**src/rtl/w5300_bus_ctrl.sv**
```systemverilog
// W5300 host bus master (direct address, 16-bit data).
// Runs the chip hardware reset / PLL-lock wait, then turns single register
// requests into CS/RD/WR strobe cycles with fixed setup, strobe, hold and
// recovery timing. All outputs are registered.
module w5300_bus_ctrl #(
  parameter int unsigned SETUP_CYCLES    = 1,
  parameter int unsigned STROBE_CYCLES   = 7,
  parameter int unsigned RECOVERY_CYCLES = 3,
  parameter int unsigned RST_LOW_CYCLES  = 200,
  parameter int unsigned RST_WAIT_CYCLES = 1000000
) (
  input  logic        clk,
  input  logic        rst,
  input  logic        req_valid,
  output logic        req_ready,
  input  logic        req_op,
  input  logic [9:0]  req_addr,
  input  logic [15:0] req_wdata,
  output logic        rsp_valid,
  output logic [15:0] rsp_rdata,
  output logic        rsp_err,
  output logic        init_done,
  output logic        hw_rst_n,
  output logic [9:0]  bus_addr,
  output logic [15:0] bus_data_o,
  input  logic [15:0] bus_data_i,
  output logic        bus_data_oe,
  output logic        bus_cs_n,
  output logic        bus_rd_n,
  output logic        bus_wr_n
);

  localparam int unsigned M0   = (SETUP_CYCLES > STROBE_CYCLES) ? SETUP_CYCLES : STROBE_CYCLES;
  localparam int unsigned M1   = (M0 > RECOVERY_CYCLES) ? M0 : RECOVERY_CYCLES;
  localparam int unsigned M2   = (M1 > RST_LOW_CYCLES) ? M1 : RST_LOW_CYCLES;
  localparam int unsigned MAXC = (M2 > RST_WAIT_CYCLES) ? M2 : RST_WAIT_CYCLES;
  localparam int          CW   = $clog2(MAXC + 1);

  // Counter values on the final cycle of each timed phase
  localparam logic [CW-1:0] SETUP_LAST  = CW'(SETUP_CYCLES - 1);
  localparam logic [CW-1:0] STROBE_LAST = CW'(STROBE_CYCLES - 1);
  localparam logic [CW-1:0] REC_LAST    = CW'(RECOVERY_CYCLES - 1);
  localparam logic [CW-1:0] LOW_LAST    = CW'(RST_LOW_CYCLES - 1);
  localparam logic [CW-1:0] WAIT_LAST   = CW'(RST_WAIT_CYCLES - 1);

  typedef enum logic [2:0] {
    RST_LOW, RST_WAIT, IDLE, SETUP, STROBE, HOLD, ERR, RECOVER
  } state_t;

  state_t        state_q;
  logic [CW-1:0] cnt_q;
  logic [CW-1:0] cnt_inc;
  logic          op_q;
  logic          ready_q, rsp_valid_q, rsp_err_q, init_done_q, hw_rst_n_q;
  logic          oe_q, cs_n_q, rd_n_q, wr_n_q;
  logic [15:0]   rdata_q, wdata_q;
  logic [9:0]    addr_q;

  // Phase counter saturates instead of wrapping
  assign cnt_inc = (&cnt_q) ? cnt_q : cnt_q + 1'b1;

  // Single FSM: reset sequencing plus one bus cycle per accepted request
  always_ff @(posedge clk) begin
    if (rst) begin
      state_q     <= RST_LOW;
      cnt_q       <= '0;
      op_q        <= 1'b0;
      ready_q     <= 1'b0;
      rsp_valid_q <= 1'b0;
      rsp_err_q   <= 1'b0;
      rdata_q     <= '0;
      init_done_q <= 1'b0;
      hw_rst_n_q  <= 1'b0;
      addr_q      <= '0;
      wdata_q     <= '0;
      oe_q        <= 1'b0;
      cs_n_q      <= 1'b1;
      rd_n_q      <= 1'b1;
      wr_n_q      <= 1'b1;
    end else begin
      rsp_valid_q <= 1'b0;
      rsp_err_q   <= 1'b0;
      case (state_q)
        RST_LOW: begin
          if (cnt_q == LOW_LAST) begin
            state_q    <= RST_WAIT;
            hw_rst_n_q <= 1'b1;
            cnt_q      <= '0;
          end else cnt_q <= cnt_inc;
        end
        RST_WAIT: begin
          if (cnt_q == WAIT_LAST) begin
            state_q     <= IDLE;
            init_done_q <= 1'b1;
            ready_q     <= 1'b1;
            cnt_q       <= '0;
          end else cnt_q <= cnt_inc;
        end
        IDLE: begin
          if (req_valid && ready_q) begin
            ready_q <= 1'b0;
            cnt_q   <= '0;
            if (req_addr[0]) begin
              // Odd address: reject without touching the bus
              state_q     <= ERR;
              rsp_valid_q <= 1'b1;
              rsp_err_q   <= 1'b1;
              rdata_q     <= '0;
            end else begin
              state_q <= SETUP;
              cs_n_q  <= 1'b0;
              addr_q  <= req_addr;
              op_q    <= req_op;
              wdata_q <= req_op ? req_wdata : 16'h0000;
              oe_q    <= req_op;
            end
          end
        end
        SETUP: begin
          if (cnt_q == SETUP_LAST) begin
            state_q <= STROBE;
            cnt_q   <= '0;
            rd_n_q  <= op_q;
            wr_n_q  <= ~op_q;
          end else cnt_q <= cnt_inc;
        end
        STROBE: begin
          if (cnt_q == STROBE_LAST) begin
            state_q     <= HOLD;
            rd_n_q      <= 1'b1;
            wr_n_q      <= 1'b1;
            rsp_valid_q <= 1'b1;
            rdata_q     <= op_q ? 16'h0000 : bus_data_i;
          end else cnt_q <= cnt_inc;
        end
        HOLD: begin
          state_q <= RECOVER;
          cs_n_q  <= 1'b1;
          oe_q    <= 1'b0;
          cnt_q   <= '0;
        end
        ERR: begin
          state_q <= IDLE;
          ready_q <= 1'b1;
        end
        RECOVER: begin
          if (cnt_q == REC_LAST) begin
            state_q <= IDLE;
            ready_q <= 1'b1;
          end else cnt_q <= cnt_inc;
        end
        default: begin
          state_q <= RST_LOW;
          cnt_q   <= '0;
        end
      endcase
    end
  end

  assign req_ready   = ready_q;
  assign rsp_valid   = rsp_valid_q;
  assign rsp_rdata   = rdata_q;
  assign rsp_err     = rsp_err_q;
  assign init_done   = init_done_q;
  assign hw_rst_n    = hw_rst_n_q;
  assign bus_addr    = addr_q;
  assign bus_data_o  = wdata_q;
  assign bus_data_oe = oe_q;
  assign bus_cs_n    = cs_n_q;
  assign bus_rd_n    = rd_n_q;
  assign bus_wr_n    = wr_n_q;

endmodule
```
**config.mk**
```make
export PLATFORM = ihp-sg13g2
export DESIGN_NAME = w5300_bus_ctrl
export DESIGN_NICKNAME = d
export VERILOG_FILES = /design/src/rtl/w5300_bus_ctrl.sv
export SDC_FILE = /design/constraint.sdc
export NUM_CORES = 1
export LEC_CHECK = 0
export BUFFER_PORTS_ARGS = -buffer_cell sg13g2_buf_2
export CORE_MARGIN = 30
export CORE_UTILIZATION = 50
export CTS_BUF_LIST = sg13g2_buf_8
export DETAILED_ROUTE_END_ITERATION = 10
export PLACE_DENSITY_LB_ADDON = 0.12
export SKIP_CTS_REPAIR_TIMING = 1
export SYNTH_ARGS = -nofsm -noshare
export SYNTH_HDL_FRONTEND = slang
export SYNTH_SLANG_ARGS = --single-unit
```
**constraint.sdc**
```tcl
create_clock -name clk -period 1.44 [get_ports clk]
set_input_delay 0.072 -clock clk [delete_from_list [all_inputs] [get_ports clk]]
set_output_delay 0.072 -clock clk [all_outputs]
set_load 0.005 [all_outputs]
```
# Word level (Yosys, flattened, before mapping)
# Index checks and enable logic that the tools add are counted.
# totals
register_bits	74
# classes
addsub	1
reduce_logical	19
bitwise_logic	3
n_eq_ne	21
mux	41
# ops
operator	n
20-bit 2-to-1 mux	7
20-bit one-hot mux with 7 select lines	1
16-bit 2-to-1 mux	5
16-bit one-hot mux with 2 select lines	1
3-bit one-hot mux with 8 select lines	1
3-bit 2-to-1 mux	7
20-bit by 1-bit adder with 20-bit output, second input constant	1
20-bit by 2-bit equality test with 1-bit output, second input constant	1
20-bit equality test, second input constant	1
20-bit by 3-bit equality test with 1-bit output, second input constant	1
20-bit by 8-bit equality test with 1-bit output, second input constant	1
20-bit logical NOT	1
2-bit != test, second input constant	10
20-bit AND reduction	1
1-bit 2-to-1 mux	13
3-bit equality test, second input constant	4
4-bit AND reduction	3
1-bit one-hot mux with 2 select lines	5
3-bit AND reduction	3
7-bit nonzero test	1
3-bit by 2-bit equality test with 1-bit output, second input constant	2
6-bit AND reduction	1
2-bit nonzero test	3
1-bit one-hot mux with 4 select lines	1
other kinds (7)	10

# Depth between registers and ports, before layout
# Gate-level depths: netlist of run 1.
# depth
word_depth	4
ltp_mapped	8

# Worst setup path before layout of run 1
# Ideal clock, no wire load.
# synth_path
path_type	register -> register
startpoint	register cnt_q[3]
endpoint	register rdata_q[10], in the netlist rsp_rdata[10]
setup_slack_ps	55
t_arrival_ps	1269
period_less_slack_ps	1385
path_stages_with_launch	8
n_path_buf	1
cell_sequence	dfrbpq_1 -> nor4_2 -> and4_1 -> and4_2 -> nor2_2 -> nor4_2 -> buf_8 -> a21o_1
# synth_between
elab_chain_len	3
# synth_lines
item	line	rtl
start, declared	51	logic [CW-1:0] cnt_q;
start signal, assigned	89	end else cnt_q <= cnt_inc;
start signal, assigned	97	end else cnt_q <= cnt_inc;
start signal, assigned	125	end else cnt_q <= cnt_inc;
20-bit by 3-bit equality test with 1-bit output	128	if (cnt_q == STROBE_LAST) begin
2-bit != test (no line)	n/a	
4-bit AND reduction (no line)	n/a	
end signal, assigned	133	rdata_q <= op_q ? 16'h0000 : bus_data_i;
end, declared	56	logic [15:0] rdata_q, wdata_q;
# No other way between the ends.
# A chain may end at the register's enable or synchronous reset.

# Final worst setup path of run 1
# layout_path
startpoint	register cnt_q[12]
endpoint	register cnt_q[3]
# layout_between
elab_chain_len	4
elab_cells_between_ends	16
cone_classes	eq/ne (6); mux (7); reduce/logical (3)
# layout_lines
item	line	rtl
20-bit AND reduction	60	assign cnt_inc = (&cnt_q) ? cnt_q : cnt_q + 1'b1;
20-bit 2-to-1 mux	60	
20-bit 2-to-1 mux (on tied branches)	n/a	
20-bit one-hot mux with 7 select lines	83	case (state_q)
# Parallel ways exist; a longest one is shown, timed or not. The select of a mux whose other input is x is not followed.

==> reports/metrics.cfg, run 1 <==
[floorplanning]
die_y_um=178.2
fp.dieW_um=178.2
tap_cells=0
ioPinCount=97
die-area_um2=31740
core_area_um2=13780
start_util=0.5066
rows=31

[critical_path]
cp_max_fo=6
ff2ff_setup_slack_ns=-0.04
timing.rr.start=cnt_q[12]
worst-path-stages=8
worstPathCellList=nor4_2 > and4_2 > nand4_1 > and2_2 > buf_1 > buf_8 > and3_1 > a21o_1
critical_path_class=reg -> reg
reg2reg_depth=8
worstPathArrival_ns=1.59
slowest_stage=and4_2
critPathRequiredTime_ns=1.55
critical-path-top-delay-family=simple AND/OR/NAND/NOR gates
timing.rr.end=cnt_q[3]
start_kind=flop
crit_buf_inv=2
end_kind=flop
cpPeakStageDelay_ns=0.25

[clock_network]
clock-sinks=74
clkTransAtPathRegs_ns=0.03
htree_num_levels=4
cts_tree=done
clk_path_buf_depth=2
clock_latency_ns=0.23
numCtsBuffers=17
root_buffer=buf_8

[synthesis]
synth_compound_area_frac=0.1559
yosysWarnings=1
synth.avg_cell_area_um2=16.05
synth_comb_area_leader=simple AND/OR/NAND/NOR gates
syn-cell-area_um2=6982
yosysSeqAreaShare=0.5192
synth_cell_types=30
synthCells=435
synth-xor-area-share=0
synthSimpleGateAreaFrac=0.2653
synth_seq_cells=74
synth_mux_area_frac=0.005198

[routing]
final_antenna_net_count=0
wl_per_cell_um=23.98
vias=3925
drt_iter0_markers=232
drc=0
wl_um=17030
viasPerCell=5.528
first_pass_iters=4

[grt]
gr-total-overflow=0
antenna_found_initial=0
grt_util_all_layers=0.07173
grt_pass1_vias=3923
grt_pass1_wl_um=25340
grt_max_degree=17

[pwr]
p_sw_mw=0.6274
seq_power_share=0.641
power_density_nw_per_um2=449.2
power_leakage_nw=306.5
swShare=0.1447
pwr-share-comb=0.032
finalPower_mw=4.336
ir_drop_uv=5857
p_int_mw=3.709
pwr-share-clk=0.326

[cells_and_area]
nNetsFinal=752
layout_common_cells=buf_2, buf_1, tiehi
instances_no_fill=710
fin_area_um2=9654
fill_cells=698
drive_above_1_share=0.2225
area_growth_pct=38.28
mostFrequentLayoutCell=buf_2
diodes=0
final_util=0.7006

[sta]
setup_violations=8
hold_viol_final=0
finalCriticalPeriod_ns=1.476
final.setup_skew_ns=0.005778
relSlewSlack=0.9031
layout_setup_ws_ns=-0.03622
clock.fmax_ghz=0.6774
drv_slew=0
post-route-period-util=1.025
rsz0062_at_grt=yes
tightest_slew_ns=0.2430
drv_fanout=1
hold_slack_ns=0.01883
timing.setup.tns_ns=-0.1508

[placement]
dp_slack_ns=-0.05745
globalplace.congestion=0.5505
dp.cells=660
io_buffers=95
placed_cell_area_um2=8811
place_hpwl_um=13580

[run_status]
violations=fanout limit, setup timing
status=finished with violations

[worst_hold_path]
hold_end=bus_addr[8]
hp-class=in -> reg
hold_start=req_addr[8]
hold-path-cell-count=3

[run]
cap_violations=0

## flip-flops by register name, indices dropped and copies added (netlist names), 3 cells and up
| name | flops |
|---|---|
| bus_addr | 9 |
| cnt_q | 20 |
| state_q | 3 |
| rsp_rdata | 16 |
| bus_data_o | 16 |
## cells in the mapped netlist
library cell,count,share of area
and3_2,1,0.0018
nand4_1,17,0.027
buf_8,1,0.0034
and4_1,5,0.010
nor2_2,1,0.0016
nor4_1,5,0.0078
dfrbpq_1,74,0.52
nor3_1,12,0.016
buf_2,4,0.0052
mux2_1,2,0.0052
buf_4,1,0.0021
buf_1,22,0.023
and2_1,26,0.034
and3_1,8,0.015
o21ai_1,21,0.027
tielo,1,0.0010
tiehi,1,0.0010
nand2_1,61,0.063
inv_1,24,0.019
a21o_1,19,0.035
a21oi_1,46,0.060
nand3_1,34,0.044
a22oi_1,2,0.0031
a221oi_1,15,0.031
nor4_2,3,0.0094
and4_2,1,0.0023
nor2b_1,13,0.017
nand2b_1,5,0.0065
nor2_1,9,0.0094
or2_1,1,0.0013
## worst reg2reg max path, stage delays in order, from the launching register on
cell	delay, ns
dfrbpq_2	0.20
nor4_2	0.21
and4_2	0.25
nand4_1	0.18
and2_2	0.18
buf_1	0.09
buf_8	0.08
and3_1	0.07
a21o_1	0.11
## worst max-delay path by stage
stage	slack [ns]	from	to
global placement	-0.04	cnt_q[13]	cnt_q[5]
floorplan	0.05	cnt_q[3]	rsp_rdata[10]
detailed placement	-0.06	cnt_q[13]	cnt_q[15]
finish	-0.04	cnt_q[12]	cnt_q[3]
CTS	-0.08	cnt_q[13]	cnt_q[15]
global route	-0.09	cnt_q[12]	cnt_q[6]
## routing by layer
metal | routed length, um | share of wire | global-route usage
Metal5 | 16 | 0.00094 | 0
Metal4 | 774 | 0.045 | 0
Metal3 | 7549 | 0.44 | 0.1172
Metal2 | 8686 | 0.51 | 0.1759
## cell type report
| class | instances | area (um^2) | share of cell area |
|---|---|---|---|
| flip-flops and latches | 74 | 3640 | 0.3770 |
| clock inverters | 6 | 32.66 | 0.003383 |
| multi-input cells | 307 | 3048 | 0.3157 |
| clock buffers | 17 | 401.0 | 0.04153 |
| inverters | 24 | 130.6 | 0.01353 |
| repair buffers | 207 | 1858 | 0.1924 |
| tie cells | 75 | 544.3 | 0.05638 |
## cell families after synthesis
family                 count (synthesis)
flip-flops                            74
other                                  2
AO/OA/AOI/OAI                        103
buffers and inverters                 52
AND/OR/NAND/NOR                      202
multiplexers                           2
## power groups by stage
stage	combinational (mW)	clock, mW	sequential, mW
2_1_floorplan	0.0580	0	2.81
3_3_place_gp	0.120	0	2.81
3_5_place_dp	0.122	0	2.81
4_1_cts	0.122	1.45	2.78
5_1_grt	0.155	1.53	2.78
6_report	0.140	1.41	2.78
(Power assumes the default switching activity.)
==> run 2, diff against run 1 <==
Settings changed: CORE_UTILIZATION 50 to 49, CTS_BUF_LIST sg13g2_buf_8 to sg13g2_buf_16.
==> reports/metrics.cfg, run 2 (synthesis gave the netlist of run 1 again) <==
[run_status]
status=finished with violations
violations=fanout limit

[sta]
layout_setup_ws_ns=0.0004978  ; +0.03672 ns
relSlewSlack=0.8986  ; -0.004521
drv_fanout=1  ; unchanged
tightest_slew_ns=0.2543  ; +0.01134 ns
final.setup_skew_ns=0.006532  ; +0.0007542 ns
post-route-period-util=0.9997  ; -0.02550
rsz0062_at_grt=yes
setup_violations=0  ; -8
hold_viol_final=0  ; unchanged
drv_slew=0  ; unchanged
finalCriticalPeriod_ns=1.440  ; -0.03672 ns
clock.fmax_ghz=0.6947  ; +2.6%

[critical_path]
crit_start=cnt_q[10]
critical_path_class=reg -> reg
critical-path-top-delay-family=simple AND/OR/NAND/NOR gates
end_kind=flop
worst-path-stages=7  ; -1
critPathRequiredTime_ns=1.49  ; -0.06 ns
cp-endpoint=cnt_q[11]
start_kind=flop
crit_buf_inv=2  ; unchanged
cp_max_fo=8  ; +2
slowest_stage=and4_2
ff2ff_setup_slack_ns=0.0005  ; +0.04 ns
timing.rr.start=cnt_q[10]
cpPeakStageDelay_ns=0.26  ; about the same
worstPathCellList=nor4_2 > and4_2 > nand4_1 > and2_2 > buf_2 > buf_8 > a221oi_1
reg2reg_depth=7  ; -1
timing.rr.end=cnt_q[11]
worstPathArrival_ns=1.49  ; -0.10 ns

[placement]
dp_slack_ns=-0.07229  ; -0.01483 ns
io_buffers=95  ; unchanged
dp.cells=649  ; -1.7%
place_hpwl_um=13630  ; +0.36%
globalplace.congestion=0.5609  ; +1.9%

[floorplanning]
ioPinCount=97  ; unchanged
fp.dieW_um=179.4  ; +0.67%
tap_cells=0  ; unchanged
die_y_um=179.4  ; +0.67%
rows=31  ; unchanged
start_util=0.5005  ; -0.006129
core_area_um2=13950  ; +1.2%
die-area_um2=32170  ; +1.4%

[routing]
vias=3887  ; -0.97%
viasPerCell=5.666  ; +2.5%
wl_per_cell_um=25.16  ; +4.9%
final_antenna_net_count=0  ; unchanged
first_pass_iters=5  ; +1
drc=0  ; unchanged
wl_um=17260  ; +1.4%
drt_iter0_markers=306  ; +32%

[clock_network]
clk_path_buf_depth=2  ; unchanged
clkTransAtPathRegs_ns=0.02  ; about the same
clock-sinks=74  ; unchanged
htree_num_levels=4  ; unchanged
root_buffer=buf_16
numCtsBuffers=17  ; unchanged
clock_latency_ns=0.21  ; -0.02 ns
cts_tree=done

[cells_and_area]
diodes=0  ; unchanged
mostFrequentLayoutCell=buf_2
area_growth_pct=39.61
largest_register_ffs=20  ; unchanged
layout_common_cells=buf_2, tiehi, buf_1
instances_no_fill=686  ; -3.4%
drive_above_1_share=0.2303  ; +0.007785
nNetsFinal=728  ; -3.2%
top_register=cnt_q

[grt]
gr-total-overflow=0  ; unchanged
grt_pass1_vias=3927  ; +0.10%
grt_pass1_wl_um=25820  ; +1.9%
grt_util_all_layers=0.07172  ; about the same
antenna_found_initial=0  ; unchanged
grt_max_degree=17  ; unchanged

[worst_hold_path]
hp-class=in -> reg

[pwr]
ir_drop_uv=17350  ; +200%
power_leakage_nw=319.5  ; +4.3%
power_density_nw_per_um2=547.1  ; +22%

[run]
cap_violations=0  ; unchanged

==> run 2: stage by stage <==
stage	instance area [um^2]	total power, mW	util	TNS (ns)	hold WS (ns)
after detailed placement	8735	2.927	0.6262	-0.8006	0.2485
after CTS	9538	5.365	0.6838	-1.455	0.01097
after floorplan	7512	2.864	-	0	0.1778
after global placement	8735	2.924	0.6262	-0.2171	0.2436
final	9747	5.333	0.6988	0	0.03388
after global routing	9747	5.459	0.6988	-0.8713	0.01781
==> run 2: worst min path at each step <==
stage | start | to | slack (ns) | cells past startpoint
4_1_cts | req_addr[7] | bus_addr[7] | 0.01 | 3
6_report | req_addr[7] | bus_addr[7] | 0.03 | 3
3_3_place_gp | req_addr[5] | bus_addr[5] | 0.24 | 3
3_5_place_dp | req_addr[9] | bus_addr[9] | 0.25 | 3
5_1_grt | bus_data_i[4] | rsp_rdata[4] | 0.02 | 2
2_1_floorplan | req_addr[1] | bus_addr[1] | 0.18 | 2
==> run 2: routing by layer <==
| metal | vias up | global-route usage | wire, um |
|---|---|---|---|
| Metal1 | 2021 | - | - |
| Metal2 | 1747 | 0.1788 | 8861 |
| Metal3 | 115 | 0.1144 | 7752 |
| Metal4 | 4 | 0.0008460 | 603 |
| Metal5 | - | 0 | 42 |
==> run 2: report_power, final <==
part           switching, mW  internal (mW)
clock network          0.702           1.71
logic                 0.0783         0.0503
registers            0.00587           2.78
==> run 2: layout make-up <==
| cell class | instances | area, um^2 |
|---|---|---|
| Clock buffer | 17 | 771.1 |
| Inverter | 24 | 130.6 |
| Timing Repair Buffer | 183 | 1589 |
| Clock inverter | 6 | 32.66 |
| Multi-Input combinational cell | 307 | 3034 |
| Sequential cell | 74 | 3645 |
| Tie cell | 75 | 544.3 |
| Fill cell | 702 | 4202 |
==> run 2: worst min-delay path, cell delays in order <==
cell and delay, ns:
buf_2 0.06, nand2_1 0.03, a21oi_1 0.05
